This design was run with a modified .lib file in place of the original IHP SG13G2 PDK's. Gate delays, capacitances and power were changed (see the excerpt below), so these are not the results of the original IHP SG13G2. The PDK's .lef, .gds and wire RC files are unchanged.

===== src/rtl/count_ctrl_pkg.sv =====
// Shared types and constants for the count_ctrl run controller.
package count_ctrl_pkg;

  localparam int unsigned COUNT_WIDTH_DEF = 4;
  localparam int unsigned PRESCALE_CNT_W  = 8;

  localparam logic MODE_ONESHOT = 1'b0;
  localparam logic MODE_RELOAD  = 1'b1;

  typedef enum logic [1:0] {
    IDLE  = 2'b00,
    RUN   = 2'b01,
    PAUSE = 2'b10,
    DONE  = 2'b11
  } state_e;

endpackage


===== src/rtl/count_ctrl_prescaler.sv =====
// Increment prescaler for count_ctrl; only built when COUNT_CTRL_PRESCALE_EN is defined.
// tick is combinational so the counter advances on the same edge the phase wraps.
`ifdef COUNT_CTRL_PRESCALE_EN
module count_ctrl_prescaler
  import count_ctrl_pkg::*;
#(
  parameter int unsigned PRESCALE = 4
) (
  input  logic clk,
  input  logic reset,
  input  logic clr,
  input  logic en,
  output logic tick
);

  localparam int unsigned CW = PRESCALE_CNT_W;

  logic [CW-1:0] cnt_q;
  logic [CW-1:0] cnt_d;

  assign tick = en && (cnt_q == CW'(PRESCALE - 1));

  always_comb begin
    cnt_d = cnt_q;
    if (clr) begin
      cnt_d = '0;
    end else if (en) begin
      cnt_d = tick ? '0 : cnt_q + CW'(1);
    end
  end

  always_ff @(posedge clk) begin
    if (reset) begin
      cnt_q <= '0;
    end else begin
      cnt_q <= cnt_d;
    end
  end

endmodule
`endif


===== src/rtl/count_ctrl.sv =====
// Run controller for a WIDTH-bit up-counter: one-shot / auto-reload runs against a latched limit.
// Define COUNT_CTRL_PRESCALE_EN to advance the counter only every PRESCALE RUN cycles.
module count_ctrl
  import count_ctrl_pkg::*;
#(
  parameter int unsigned WIDTH    = COUNT_WIDTH_DEF,
  parameter int unsigned PRESCALE = 4
) (
  input  logic             clk,
  input  logic             reset,
  input  logic             start,
  input  logic             stop,
  input  logic             clear,
  input  logic             mode,
  input  logic [WIDTH-1:0] limit,
  input  logic             done_ack,
  output logic [WIDTH-1:0] count,
  output logic             busy,
  output logic             done,
  output logic             wrap
);

  state_e           state_q, state_d;
  logic [WIDTH-1:0] count_q, count_d;
  logic [WIDTH-1:0] limit_q, limit_d;
  logic             mode_q,  mode_d;
  logic             busy_q,  busy_d;
  logic             done_q,  done_d;
  logic             wrap_q,  wrap_d;
  logic             advance_c;
  logic             inc_c;

  if ((PRESCALE < 2) || (PRESCALE > 255)) begin : g_prescale_range
    $error("count_ctrl: PRESCALE must be within 2..255");
  end

`ifdef COUNT_CTRL_PRESCALE_EN
  logic ps_clr_c;
  logic ps_en_c;

  // Phase restarts on a fresh run; it only moves on edges that act as RUN edges.
  assign ps_clr_c = clear || ((state_q == IDLE) && start);
  assign ps_en_c  = !clear && (((state_q == RUN) && !stop) || ((state_q == PAUSE) && start));

  count_ctrl_prescaler #(
    .PRESCALE (PRESCALE)
  ) u_prescaler (
    .clk   (clk),
    .reset (reset),
    .clr   (ps_clr_c),
    .en    (ps_en_c),
    .tick  (inc_c)
  );
`else
  assign inc_c = 1'b1;
`endif

  // Next-state, counter and output decode.
  always_comb begin
    state_d   = state_q;
    count_d   = count_q;
    limit_d   = limit_q;
    mode_d    = mode_q;
    wrap_d    = 1'b0;
    advance_c = 1'b0;

    if (clear) begin
      state_d = IDLE;
      count_d = '0;
    end else begin
      unique case (state_q)
        IDLE: begin
          if (start) begin
            state_d = RUN;
            count_d = '0;
            limit_d = limit;
            mode_d  = mode;
          end
        end
        RUN: begin
          if (stop) begin
            state_d = PAUSE;
          end else begin
            advance_c = 1'b1;
          end
        end
        PAUSE: begin
          // The resume edge already counts as a RUN edge.
          if (start) begin
            state_d   = RUN;
            advance_c = 1'b1;
          end
        end
        DONE: begin
          if (done_ack) begin
            state_d = IDLE;
          end
        end
        default: state_d = IDLE;
      endcase

      // Terminal compare precedes increment, so the counter never overflows.
      if (advance_c && inc_c) begin
        if (count_q == limit_q) begin
          if (mode_q == MODE_RELOAD) begin
            count_d = '0;
            wrap_d  = 1'b1;
          end else begin
            state_d = DONE;
          end
        end else begin
          count_d = count_q + WIDTH'(1);
        end
      end
    end

    busy_d = (state_d == RUN) || (state_d == PAUSE);
    done_d = (state_d == DONE);
  end

  always_ff @(posedge clk) begin
    if (reset) begin
      state_q <= IDLE;
      count_q <= '0;
      limit_q <= '0;
      mode_q  <= MODE_ONESHOT;
      busy_q  <= 1'b0;
      done_q  <= 1'b0;
      wrap_q  <= 1'b0;
    end else begin
      state_q <= state_d;
      count_q <= count_d;
      limit_q <= limit_d;
      mode_q  <= mode_d;
      busy_q  <= busy_d;
      done_q  <= done_d;
      wrap_q  <= wrap_d;
    end
  end

  assign count = count_q;
  assign busy  = busy_q;
  assign done  = done_q;
  assign wrap  = wrap_q;

endmodule

===== config.mk =====
export PLATFORM = ihp-sg13g2
export DESIGN_NAME = count_ctrl
export DESIGN_NICKNAME = d
export VERILOG_FILES = /design/src/rtl/count_ctrl_pkg.sv /design/src/rtl/count_ctrl_prescaler.sv /design/src/rtl/count_ctrl.sv
export SDC_FILE = /design/constraint.sdc
export NUM_CORES = 1
export LEC_CHECK = 0
export ABC_AREA = 1
export BUFFER_PORTS_ARGS = -buffer_cell sg13g2_buf_2
export CAP_MARGIN = 20
export CORE_AREA = 17 17 80 83
export DETAILED_ROUTE_END_ITERATION = 8
export DIE_AREA = 0 0 97 100
export LIB_FILES = /design/modified/sg13g2_stdcell_typ_1p20V_25C.lib
export PLACE_DENSITY = 0.61
export SLEW_MARGIN = 5
export SYNTH_ARGS = -nofsm -noshare
export SYNTH_HDL_FRONTEND = slang
export SYNTH_SLANG_ARGS = --single-unit

===== constraint.sdc =====
create_clock -name clk -period 2.38 [get_ports clk]
set_clock_uncertainty 0.05 [all_clocks]
set_input_delay 0 -clock clk [delete_from_list [all_inputs] [get_ports clk]]
set_output_delay 0 -clock clk [all_outputs]
set_load 0.01 [all_outputs]

===== ihp-sg13g2_excerpts/config.mk =====
# From ihp-sg13g2/config.mk (excerpt)
# The design's config.mk overrides what is set with ?=.
export DONT_USE_CELLS += \
sg13g2_lgcp_1 \
sg13g2_sighold \
sg13g2_slgcp_1 \
sg13g2_dfrbp_2
export IO_PLACER_V ?= Metal2
export IO_PLACER_H ?= Metal3
export CORE_MARGIN ?= 17.5
export PLACE_DENSITY ?= 0.65
export MIN_ROUTING_LAYER    ?= Metal2
export MAX_ROUTING_LAYER    ?= Metal5

===== ihp-sg13g2_excerpts/tech.lef =====
# From ihp-sg13g2/lef/sg13g2_tech.lef (excerpt)
LAYER Metal2
  TYPE ROUTING ;
  DIRECTION VERTICAL ;
  PITCH 0.48 ;
  WIDTH 0.20 ;
END Metal2
LAYER Metal3
  TYPE ROUTING ;
  DIRECTION HORIZONTAL ;
  PITCH 0.42 ;
  WIDTH 0.20 ;
END Metal3
LAYER Metal4
  TYPE ROUTING ;
  DIRECTION VERTICAL ;
  PITCH 0.48 ;
  WIDTH 0.20 ;
END Metal4
LAYER Metal5
  TYPE ROUTING ;
  DIRECTION HORIZONTAL ;
  PITCH 0.42 ;
  WIDTH 0.20 ;
END Metal5
# From ihp-sg13g2/lef/sg13g2_stdcell.lef (excerpt)
SITE CoreSite
  CLASS CORE ;
  SIZE 0.48 BY 3.78 ;
END CoreSite

===== ihp-sg13g2_excerpts/setRC.tcl =====
# From ihp-sg13g2/setRC.tcl (excerpt)
# Resistance in kohm and capacitance in pF, per um of wire. Final timing uses extracted values instead.
set_layer_rc -layer Metal2 -resistance 2.53519E-03 -capacitance 1.69121E-04
set_layer_rc -layer Metal3 -resistance 1.54329E-03 -capacitance 1.82832E-04
set_layer_rc -layer Metal4 -resistance 6.31424E-04 -capacitance 1.66454E-04
set_layer_rc -layer Metal5 -resistance 6.84051E-04 -capacitance 8.57431E-05
set_wire_rc -signal -resistance 2.07259E-03 -capacitance 1.73072E-04
set_wire_rc -clock -resistance 2.48603E-03 -capacitance 1.44812E-04

===== ihp-sg13g2_excerpts/modified/cells.lib =====
/* modified .lib: these are not the original PDK's values */
/* Excerpt of the modified library that the flow read. It holds, for a selection of cell families,
   the type with the most instances after synthesis. Some cells of the worst setup path after layout
   are included. Delay tables are given for some arcs of that path, cut to the rows and columns near
   its slews and loads. Further tables are examples, with their first few index points only.
   Everything else is left out. */
/* /design/modified/sg13g2_stdcell_typ_1p20V_25C.lib (modified) */
library (sg13g2_stdcell_typ_1p20V_25C) {
  delay_model : table_lookup;
  capacitive_load_unit (1,pf);
  leakage_power_unit : "1pW";
  time_unit : "1ns";
  voltage_unit : "1V";
  nom_voltage : 1.2;
  power_lut_template (POWER_7x7ds1) {
    variable_1 : input_transition_time;
    variable_2 : total_output_net_capacitance;
  }
  lu_table_template (TIMING_DELAY_7x7ds1) {
    variable_1 : input_net_transition;
    variable_2 : total_output_net_capacitance;
  }
  power_lut_template (passive_POWER_7x1ds1) {
    variable_1 : input_transition_time;
  }
  cell (sg13g2_a21o_1) {
    area : 12.7008;
    cell_leakage_power : 106.058;
    pin (X) {
      direction : "output";
      function : "((A1*A2)+B1)";
      timing () {
        related_pin : "A1";
        timing_sense : positive_unate;
        timing_type : combinational;
        cell_rise (TIMING_DELAY_7x7ds1) {
          index_1 ("0.0186, 0.0966");
          index_2 ("0.001, 0.0234, 0.039");
          values ( \
            "0.133268, 0.249909, 0.32253", \
            "0.192461, 0.309307, 0.381894" \
          );
        }
      }
    }
    pin (A1) {
      direction : "input";
      capacitance : 0.0026904;
    }
    pin (A2) {
      direction : "input";
      capacitance : 0.00277927;
    }
    pin (B1) {
      direction : "input";
      capacitance : 0.00260531;
    }
  }
  cell (sg13g2_and3_1) {
    area : 12.7008;
    cell_leakage_power : 155.462;
    pin (X) {
      direction : "output";
      function : "(A*B*C)";
      timing () {
        related_pin : "A";
        timing_sense : positive_unate;
        timing_type : combinational;
        cell_rise (TIMING_DELAY_7x7ds1) {
          index_1 ("0.0186, 0.0966, 0.174");
          index_2 ("0.001, 0.0234");
          values ( \
            "0.105183, 0.193644", \
            "0.142389, 0.231447", \
            "0.169473, 0.260327" \
          );
        }
      }
    }
    pin (A) {
      direction : "input";
      capacitance : 0.00213;
    }
    pin (B) {
      direction : "input";
      capacitance : 0.0021121;
    }
    pin (C) {
      direction : "input";
      capacitance : 0.00211888;
    }
  }
  cell (sg13g2_buf_4) {
    area : 14.5152;
    cell_leakage_power : 219.28;
    pin (X) {
      direction : "output";
      function : "A";
    }
    pin (A) {
      direction : "input";
      capacitance : 0.00351704;
    }
  }
  cell (sg13g2_dfrbpq_1) {
    area : 48.9888;
    cell_leakage_power : 597.304;
    pin (Q) {
      direction : "output";
      function : "IQ";
      timing () {
        related_pin : "CLK";
        timing_sense : non_unate;
        timing_type : rising_edge;
        cell_fall (TIMING_DELAY_7x7ds1) {
          index_1 ("0.0186, 0.0966, 0.174, 0.3294");
          index_2 ("0.001, 0.0234");
          values ( \
            "0.155828, 0.211209", \
            "0.193813, 0.249322", \
            "0.219349, 0.274828", \
            "0.256245, 0.311745" \
          );
        }
      }
    }
    pin (CLK) {
      direction : "input";
      capacitance : 0.00290816;
      internal_power () {
        rise_power (passive_POWER_7x1ds1) {
          index_1 ("0.0186, 0.0966, 0.174");
          values ( \
            "0.00972118, 0.00938124, 0.00940447" \
          );
        }
      }
    }
    pin (D) {
      direction : "input";
      capacitance : 0.0014906;
    }
    pin (RESET_B) {
      direction : "input";
      capacitance : 0.00534099;
    }
    ff (IQ,IQN) {
      clear : "RESET_B'";
      clocked_on : "CLK";
      next_state : "D";
    }
  }
  cell (sg13g2_dlygate4sd3_1) {
    area : 16.3296;
    pin (X) {
      direction : "output";
      function : "A";
      timing () {
        related_pin : "A";
        timing_sense : positive_unate;
        timing_type : combinational;
        cell_rise (TIMING_DELAY_7x7ds1) {
          index_1 ("0.174, 0.3294");
          index_2 ("0.001, 0.0234");
          values ( \
            "0.552846, 0.656399", \
            "0.613597, 0.717393" \
          );
        }
      }
    }
    pin (A) {
      direction : "input";
      capacitance : 0.00142666;
    }
  }
  cell (sg13g2_inv_1) {
    area : 5.4432;
    cell_leakage_power : 66.7834;
    pin (Y) {
      direction : "output";
      function : "!(A)";
      internal_power () {
        related_pin : "A";
        rise_power (POWER_7x7ds1) {
          index_1 ("0.0186, 0.0966, 0.174");
          index_2 ("0.001, 0.0234, 0.039");
          values ( \
            "0.00168539, 0.00216731, 0.00216068", \
            "0.00168489, 0.00189904, 0.00198414", \
            "0.00188855, 0.00183722, 0.00188862" \
          );
        }
      }
    }
    pin (A) {
      direction : "input";
      capacitance : 0.00226529;
    }
  }
  cell (sg13g2_inv_4) {
    area : 10.8864;
    pin (Y) {
      direction : "output";
      function : "!(A)";
      timing () {
        related_pin : "A";
        timing_sense : negative_unate;
        timing_type : combinational;
        cell_rise (TIMING_DELAY_7x7ds1) {
          index_1 ("0.0186, 0.0966, 0.174");
          index_2 ("0.001, 0.0936, 0.156");
          values ( \
            "0.0170442, 0.0860978, 0.130372", \
            "0.0316873, 0.12936, 0.175348", \
            "0.0387303, 0.163547, 0.215062" \
          );
        }
      }
    }
    pin (A) {
      direction : "input";
      capacitance : 0.00886467;
    }
  }
  cell (sg13g2_nand2_1) {
    area : 7.2576;
    cell_leakage_power : 86.9328;
    pin (Y) {
      direction : "output";
      function : "!(A*B)";
      internal_power () {
        related_pin : "B";
        rise_power (POWER_7x7ds1) {
          index_1 ("0.0186, 0.0966");
          index_2 ("0.001, 0.0234, 0.039");
          values ( \
            "0.00283886, 0.00305358, 0.00301766", \
            "0.00261685, 0.00285547, 0.00286303" \
          );
        }
      }
    }
    pin (A) {
      direction : "input";
      capacitance : 0.00199129;
    }
    pin (B) {
      direction : "input";
      capacitance : 0.0020549;
    }
  }
  cell (sg13g2_nand2_2) {
    area : 10.8864;
    pin (Y) {
      direction : "output";
      function : "!(A*B)";
      timing () {
        related_pin : "A";
        timing_sense : negative_unate;
        timing_type : combinational;
        cell_rise (TIMING_DELAY_7x7ds1) {
          index_1 ("0.0186, 0.0966, 0.174");
          index_2 ("0.001, 0.0468, 0.078");
          values ( \
            "0.0329161, 0.139576, 0.209406", \
            "0.0627448, 0.208257, 0.28051", \
            "0.0771573, 0.26237, 0.343176" \
          );
        }
        cell_fall (TIMING_DELAY_7x7ds1) {
          index_1 ("0.0966, 0.174, 0.3294");
          index_2 ("0.001, 0.0468, 0.078");
          values ( \
            "0.0783494, 0.273515, 0.381878", \
            "0.0973396, 0.331407, 0.446418", \
            "0.1229, 0.422491, 0.556939" \
          );
        }
      }
    }
    pin (A) {
      direction : "input";
      capacitance : 0.00385822;
    }
    pin (B) {
      direction : "input";
      capacitance : 0.00394206;
    }
  }
  cell (sg13g2_nand3b_1) {
    area : 12.7008;
    pin (Y) {
      direction : "output";
      function : "!(!A_N*B*C)";
      timing () {
        related_pin : "B";
        timing_sense : negative_unate;
        timing_type : combinational;
        cell_fall (TIMING_DELAY_7x7ds1) {
          index_1 ("0.0186, 0.0966");
          index_2 ("0.001, 0.0234");
          values ( \
            "0.0905327, 0.309796", \
            "0.130455, 0.363762" \
          );
        }
      }
    }
    pin (A_N) {
      direction : "input";
      capacitance : 0.00153357;
    }
    pin (B) {
      direction : "input";
      capacitance : 0.00205143;
    }
    pin (C) {
      direction : "input";
      capacitance : 0.00206299;
    }
  }
  cell (sg13g2_nor2_1) {
    area : 7.2576;
    cell_leakage_power : 96.1913;
    pin (Y) {
      direction : "output";
      function : "!(A+B)";
    }
    pin (A) {
      direction : "input";
      capacitance : 0.0031319;
    }
    pin (B) {
      direction : "input";
      capacitance : 0.00300663;
    }
  }
  cell (sg13g2_nor4_1) {
    area : 10.8864;
    pin (Y) {
      direction : "output";
      function : "!(A+B+C+D)";
      timing () {
        related_pin : "C";
        timing_sense : negative_unate;
        timing_type : combinational;
        cell_rise (TIMING_DELAY_7x7ds1) {
          index_1 ("0.0186, 0.0966");
          index_2 ("0.001, 0.0234");
          values ( \
            "0.172808, 0.64525", \
            "0.215172, 0.690985" \
          );
        }
      }
    }
    pin (A) {
      direction : "input";
      capacitance : 0.00307635;
    }
    pin (B) {
      direction : "input";
      capacitance : 0.00309309;
    }
    pin (C) {
      direction : "input";
      capacitance : 0.0030615;
    }
    pin (D) {
      direction : "input";
      capacitance : 0.00291757;
    }
  }
  cell (sg13g2_o21ai_1) {
    area : 9.072;
    cell_leakage_power : 174.763;
    pin (Y) {
      direction : "output";
      function : "!((A1+A2)*B1)";
      timing () {
        related_pin : "A1";
        timing_sense : negative_unate;
        timing_type : combinational;
        cell_rise (TIMING_DELAY_7x7ds1) {
          index_1 ("0.0186, 0.0966, 0.174");
          index_2 ("0.001, 0.0234, 0.039");
          values ( \
            "0.124994, 0.418182, 0.61894", \
            "0.178301, 0.47878, 0.680067", \
            "0.212963, 0.530641, 0.732664" \
          );
        }
      }
    }
    pin (A1) {
      direction : "input";
      capacitance : 0.00276467;
    }
    pin (A2) {
      direction : "input";
      capacitance : 0.00273929;
    }
    pin (B1) {
      direction : "input";
      capacitance : 0.0026319;
    }
  }
  cell (sg13g2_or2_1) {
    area : 9.072;
    cell_leakage_power : 141.321;
    pin (X) {
      direction : "output";
      function : "(A+B)";
      timing () {
        related_pin : "A";
        timing_sense : positive_unate;
        timing_type : combinational;
        cell_rise (TIMING_DELAY_7x7ds1) {
          index_1 ("0.0186, 0.0966");
          index_2 ("0.001, 0.0234");
          values ( \
            "0.0580577, 0.126011", \
            "0.0963363, 0.164829" \
          );
        }
      }
    }
    pin (A) {
      direction : "input";
      capacitance : 0.0021725;
    }
    pin (B) {
      direction : "input";
      capacitance : 0.00202147;
    }
  }
  cell (sg13g2_tiehi) {
    area : 7.2576;
    cell_leakage_power : 68.518;
    pin (L_HI) {
      direction : "output";
      function : "1";
    }
  }
}

(results with the modified .lib)
# [Yosys cells after proc, flatten, opt, wreduce, memory -nomap -nowiden]
# Index checks and enable logic that the tools add are counted.
[word_totals] ff_bits=14 out_inout_bits=7
[op_classes] add_sub_neg=1 n_eq_ne=7 mux=18 bitwise=3 reduce_logical=6
[ops] cell="two-way mux 4 bit" count=5
[ops] cell="two-way mux 2 bit" count=7
[ops] cell="== test 2 bit, second input constant" count=4
[ops] cell="one-hot mux 2 bit (3 select lines)" count=1
[ops] cell="adder 4 x 1 -> 4 bit, second input constant" count=1
[ops] cell="== test 2 x 1 -> 1 bit, second input constant" count=2
[ops] cell="== test 4 bit" count=1
[ops] cell="two-way mux 1 bit" count=4
[ops] cell="OR reduction 2 bit" count=2
[ops] cell="OR reduction 4 bit" count=1
[ops] cell="NOT 1 bit" count=3
[ops] cell="AND reduction 3 bit" count=1
[ops] cell="zero test 2 bit" count=1
[ops] cell="one-hot mux 1 bit (2 select lines)" count=1
[ops] cell="logical OR 1 bit" count=1

# [Depth between registers and ports, before layout]
[depth] ltp_word=9 depth_mapped=11 ltp_nobuf=11

# [Worst setup path before layout]
# OpenSTA, ideal clock, no wires.
[synth_path] path_kind="register -> register" startpoint="reg count_q[2], in the netlist count[2]" endpoint="reg count_q[3], in the netlist count[3]" setup_ns=0.119 arrival_ns=0.993 slack_ns=1.218 stages_incl_launch_ff=11 path_buffers=0 path_cell_list="dfrbpq_1 -> nand2_1 -> nand2_1 -> nand2_1 -> or2_2 -> nand2_2 -> nand2_2 -> nand2_1 -> nand2_1 -> nand3_1 -> inv_1"
[synth_via] elab_chain_len=3 word_cells_on_any_way=4 cone_classes="add/sub (1); eq/ne (1); mux (2)"
[synth_rtl] item="from (decl)" line_no="count_ctrl.sv:24" rtl="logic [WIDTH-1:0] count_q, count_d;"
[synth_rtl] item="from (signal assigned)" line_no="count_ctrl.sv:132" rtl="count_q <= count_d;"
[synth_rtl] item="adder 4 x 1 -> 4 bit or == test 4 bit (tied branches)" line_no="count_ctrl.sv:112, count_ctrl.sv:104"
[synth_rtl] item="two-way mux 4 bit (*)" line_no="count_ctrl.sv:104" rtl="if (count_q == limit_q) begin"
[synth_rtl] item="two-way mux 4 bit (*)" line_no="count_ctrl.sv:103" rtl="if (advance_c && inc_c) begin"
# Mark *: on every way between the ends. The rest lies on a longest branch, timed or not.
# A chain may end at the register's enable or synchronous reset.

# [Worst setup path in the final report]
[layout_path] startpoint="reg state_q[1]" endpoint="reg wrap_q, in the netlist wrap"
[layout_via] elab_chain_len=5 word_cells_on_any_way=6 cone_classes="eq/ne (2); mux (2); bitwise (1); reduce/logical (1)"
[layout_rtl] item="from (decl)" line_no="count_ctrl.sv:23" rtl="state_e state_q, state_d;"
[layout_rtl] item="from (signal assigned)" line_no="count_ctrl.sv:131" rtl="state_q <= state_d;"
[layout_rtl] item="== test 2 bit or == test 2 x 1 -> 1 bit (tied branches)" line_no="count_ctrl.sv:71" rtl="unique case (state_q)"
[layout_rtl] item="one-hot mux 1 bit (2 select lines) (*)" line_no="count_ctrl.sv:71"
[layout_rtl] item="two-way mux 1 bit (*)" line_no="count_ctrl.sv:67" rtl="if (clear) begin"
[layout_rtl] item="NOT 1 bit (no line) (*)"
[layout_rtl] item="OR reduction 4 bit (no line) (*)"
[layout_rtl] item="to (signal assigned)" line_no="count_ctrl.sv:137" rtl="wrap_q <= wrap_d;"
[layout_rtl] item="to (decl)" line_no="count_ctrl.sv:29" rtl="logic wrap_q, wrap_d;"
# Mark *: on every way between the ends. The rest lies on a longest branch, timed or not. The select of a mux whose other input is x is not followed.

# [The excerpt's cells in the synthesized netlist]
[synth_cells_by_type] cell="inv_1" count=25 area_um2=136.1
[synth_cells_by_type] cell="nand2_1" count=23 area_um2=166.9
[synth_cells_by_type] cell="dfrbpq_1" count=14 area_um2=685.8
[synth_cells_by_type] cell="nand2_2" count=7 area_um2=76.2
[synth_cells_by_type] cell="a21o_1" count=3 area_um2=38.1
[synth_cells_by_type] cell="nand3b_1" count=3 area_um2=38.1
[synth_cells_by_type] cell="o21ai_1" count=3 area_um2=27.2
[synth_cells_by_type] cell="and3_1" count=2 area_um2=25.4
[synth_cells_by_type] cell="or2_1" count=2 area_um2=18.1
[synth_cells_by_type] cell="nor2_1" count=2 area_um2=14.5
[synth_cells_by_type] cell="buf_4" count=1 area_um2=14.5
[synth_cells_by_type] cell="inv_4" count=1 area_um2=10.9
[synth_cells_by_type] cell="nor4_1" count=1 area_um2=10.9
[synth_cells_by_type] cell="tiehi" count=1 area_um2=7.3
[synth_cells_by_type] cell="other types (6)" count=24 area_um2=225.0
[synth_cells_by_type] cell="total" count=112 area_um2=1495.1

# [Slew, load and delay along the final worst setup path]
# Extracted parasitics: loads include the wires, and delays are computed at the effective capacitance, not at the whole load.
[layout_path_start] path_kind="register -> register" launch_clk_at_ns=0.2364
[layout_path_arcs] cell="dfrbpq_1" pins="CLK->Q" edge_in_out="rise->fall" input_wire_delay_ns=0.0000 in_slew_ns=0.1031 fanout=4 load_pF=0.0172 cell_delay_ns=0.2362 out_arrival_ns=0.4726
[layout_path_arcs] cell="inv_4" pins="A->Y" edge_in_out="fall->rise" input_wire_delay_ns=0.0001 in_slew_ns=0.0614 fanout=4 load_pF=0.0127 cell_delay_ns=0.0358 out_arrival_ns=0.5085
[layout_path_arcs] cell="nand3b_1" pins="B->Y" edge_in_out="rise->fall" input_wire_delay_ns=0.0001 in_slew_ns=0.0280 fanout=2 load_pF=0.0075 cell_delay_ns=0.1591 out_arrival_ns=0.6677
[layout_path_arcs] cell="nand2_2" pins="A->Y" edge_in_out="fall->rise" input_wire_delay_ns=0.0001 in_slew_ns=0.1400 fanout=6 load_pF=0.0264 cell_delay_ns=0.1637 out_arrival_ns=0.8315
[layout_path_arcs] cell="nand2_2" pins="A->Y" edge_in_out="rise->fall" input_wire_delay_ns=0.0002 in_slew_ns=0.1350 fanout=2 load_pF=0.0098 cell_delay_ns=0.1288 out_arrival_ns=0.9605
[layout_path_arcs] cell="nor4_1" pins="C->Y" edge_in_out="fall->rise" input_wire_delay_ns=0.0001 in_slew_ns=0.0939 fanout=1 load_pF=0.0023 cell_delay_ns=0.2416 out_arrival_ns=1.2022
[layout_path_arcs] cell="dlygate4sd3_1" pins="A->X" edge_in_out="rise->rise" input_wire_delay_ns=0.0000 in_slew_ns=0.1906 fanout=1 load_pF=0.0020 cell_delay_ns=0.5639 out_arrival_ns=1.7661
[layout_capture] arrival_ns=1.7661 required_ns=2.4579 slack_ns=0.6918

(results with the modified .lib)
==> results.txt <==
After synthesis, the mean cell area works out to 13.3 µm². The largest stage delay on the critical path was 560 ps. In the routed design, unresolved DRC markers number 0.

The routed design has 2360 µm of wire. The number of buffers and inverters on the critical path is 2. Summed over all nets, wire length on Metal3 after detailed routing comes to 1090 µm. The logs give 0 for the number of antenna violations at the first check in global routing and 1240 µm for the Metal2 layer wirelength in the final routing. The logs give 686 µm² for the sequential cell area and 144 nW for the leakage power of the design. The warning count from the yosys run is 1, and the initial standard-cell utilization of the core is 39.6%. Across the VDD grid, the largest voltage drop is 1900 µV.

For the number of failing hold endpoints at the final stage, the log shows 0. The clock-pin slew reported for the worst setup and hold paths after clock tree synthesis is 100 ps. STA classifies the critical path startpoint as a flop. The tightest min-delay check is of the input pin to flop type.

The initialized floorplan defines 16 standard-cell rows. Once the clock tree was built, the resizer swapped 0 gates to a different size. The congestion estimate from routability-driven global placement came to 0.459.

Yosys attributes the largest share of cell area to dfrbpq_1 46%, nand2_1 11%, inv_1 9.1%, nand3_1 9.1%, nand2_2 5.1%. Global routing consumed, over all layers together, 3.70% of the routing resources. The tools report the clock root buffer master as buf_2. Counting tap cells, the placed design contains a total of 142 instances.

The final-layout setup total negative slack came out at 0 ps. In the final design database the tool counted 161 nets. The clock passes through at most 2 buffers. The cell with the largest stage delay on the worst path was dlygate4sd3_1. The layout cell share with drive strength beyond 1 came out at 20.9%. The final HPWL from detailed placement came out at 1970 µm. The most common cell type on the critical path is nand2_2.

The origin of the worst setup path is state_q[1]$_SDFF_PP0_. The first global-routing pass estimated 3770 µm of wire. The tools report the number of H-tree levels as 1. The run gives 1770 ps as the arrival time reported for the critical path endpoint. The highest routing layer actually used is Metal4.

In the routed layout, each cell is associated on average with a via count of 4.83. Dominant cell by count in the synthesized netlist: inv_1. The area added between synthesis and finish was 21.2%. The run finished with clean final reports. STA classifies the critical path endpoint as a flop. 0 antenna diodes ended up in the layout. The clock net in this run drives a total of 14 sinks. After synthesis, flip-flops and latches occupy 45.9% of the total area. The run gives 9 as the largest net degree at the start of global routing. TritonCTS built the clock tree. For the worst setup path, the data required time is 2460 ps.

The power per unit of standard cell area is 226 nW/µm². The area fraction of the dominant cell type after synthesis was 45.9%; the minimum period implied by the final worst setup slack was 1690 ps. In this run the cell area of the synthesized design comes to 1500 µm². The pre-antenna-repair detailed-routing pass consisted of 4 iterations. The layout has 246 filler cells. The multi-input combinational cells in the finished layout cover a total of 633 µm². For this block, the initial DRC count from the detailed router was 46.

The number of synthesized register bits was 14; the number of buffers added to fix hold violations after cts was 2. The total core area came out at 3770 µm². The die is 100 µm tall. The clock latency at the later pin of the worst-skew pair is 240 ps.

The signal on the critical path passes through inv_4 -> nand3b_1 -> nand2_2 -> nand2_2 -> nor4_1 -> dlygate4sd3_1. Across the placement rows, the number of tap cells is 0. The gate family responsible for the most delay along the worst path is simple AND/OR/NAND/NOR gates. Port buffering added 17 buffers. Post-CTS timing repair inserted 0 buffers for setup. The worst max-slew margin expressed relative to the limit was 88.3%; the highest fanout seen on the critical path was 6. The number of primary I/O pins was 18; the maximum clock frequency was 0.592 GHz. Cells fill 48.0% of the core in the end. Once layout is complete, the cells apart from fillers number 148. In this run the most critical hold path is launched from limit[2].

In the detailed route, the total length drawn on Metal4 is 20 µm. Number of max-fanout violations in the final report: 0. The share of the clock period used by the worst path after layout is 70.9%, and the count of final max-slew check failures is 0.

The CTS buffer count is 3. The commonest cells after synthesis are 25 x inv_1, 23 x nand2_1, 15 x nand3_1, 14 x dfrbpq_1, 7 x nand2_2. The transition at the pin with the smallest max-transition slack works out to 294 ps.

The die is 97 µm wide. The run gives 9700 µm² as the die area. The number of global-route vias before repair is 704, and the number of maximum-capacitance violations is 0. The average wire per standard cell was 15.9 µm. The number of routed nets with antenna violations was 0; the final worst hold slack was 29.7 ps. Among all flip-flop cells after synthesis, the most frequent one is dfrbpq_1. The run gives 715 as the routed via count.

The largest total area in the synthesized netlist belongs to dfrbpq_1. For the synthesized instance count, the log shows 112. Setup violations remaining at the end of the flow were counted as 0. Setup repair after global routing left no endpoint under its margin.

The worst setup path is of the flop to flop kind. After global routing the overflow that remains totals 0. The synthesized netlist contains 20 unique library cells.

The startpoint identified for the worst register-to-register timing path is state_q[1]$_SDFF_PP0_.
[state kept, by name (all words and copies together) (netlist names)]
name and cells:
count 4, mode_q 1, done 1, busy 1, state_q 2, limit_q 4
wrap 1
[area by class of cell]
cell class,instances,share of cell area (%)
flip-flops and latches,14,37.8
tie cells,14,5.61
repair buffers,21,11.6
inverters,27,8.51
multi-input cells,69,34.9
clock buffers,3,1.50
[tightest hold or removal path, stage by stage]
cell      delay [ps]
buf_2             70
nand2b_1         120
nand3_1           70
inv_1             40
[report_power, final]
| part | switching [mW] | internal (mW) |
|---|---|---|
| Combinational | 0.0213 | 0.0267 |
| Clock | 0.0460 | 0.0299 |
| Sequential | 0.00242 | 0.283 |
[through the flow]
step	setup slack, ps	power, mW	area (µm²)
after floorplan	1220	0.326	1590
after global placement	1060	0.339	1740
after detailed placement	1020	0.339	1740
after CTS	681	0.414	1800
after global routing	616	0.432	1810
final	692	0.410	1810
[cells by family after synthesis]
family	synth area share, %
compound gates	4.37
buf+inv	11.3
flops	45.9
other cells	0.485
simple gates	38.0
[placed cells by master (no fill, tap or decap)]
cell type and count:
a21o_1 3, and3_1 2, buf_1 1, buf_2 20
dfrbpq_1 14, dlygate4sd3_1 3, inv_1 25, inv_2 1
inv_4 1, nand2_1 23, nand2_2 7, nand2b_1 5
nand2b_2 1, nand3_1 15, nand3b_1 3, nand4_1 1
nor2_1 2, nor4_1 1, o21ai_1 3, or2_1 2
or2_2 1, tiehi 14
[path summary, 6_finish.rpt]
path / endpoint / slack, ps / cells past startpoint
max: wrap$_SDFF_PP0_ / 690 / 6
min: limit_q[2]$_SDFFE_PP0P_ / 30 / 4
max reg2reg: wrap$_SDFF_PP0_ / 690 / 6
min reg2reg: limit_q[1]$_SDFFE_PP0P_ / 400 / 3
[layer usage]
metal | up-vias | track usage (%)
Metal5 | - | 0
Metal3 | 6 | 6.23
Metal2 | 295 | 8.95
Metal4 | 0 | 0
Metal1 | 414 | -
Note: power is estimated with default switching activity, not from simulation.
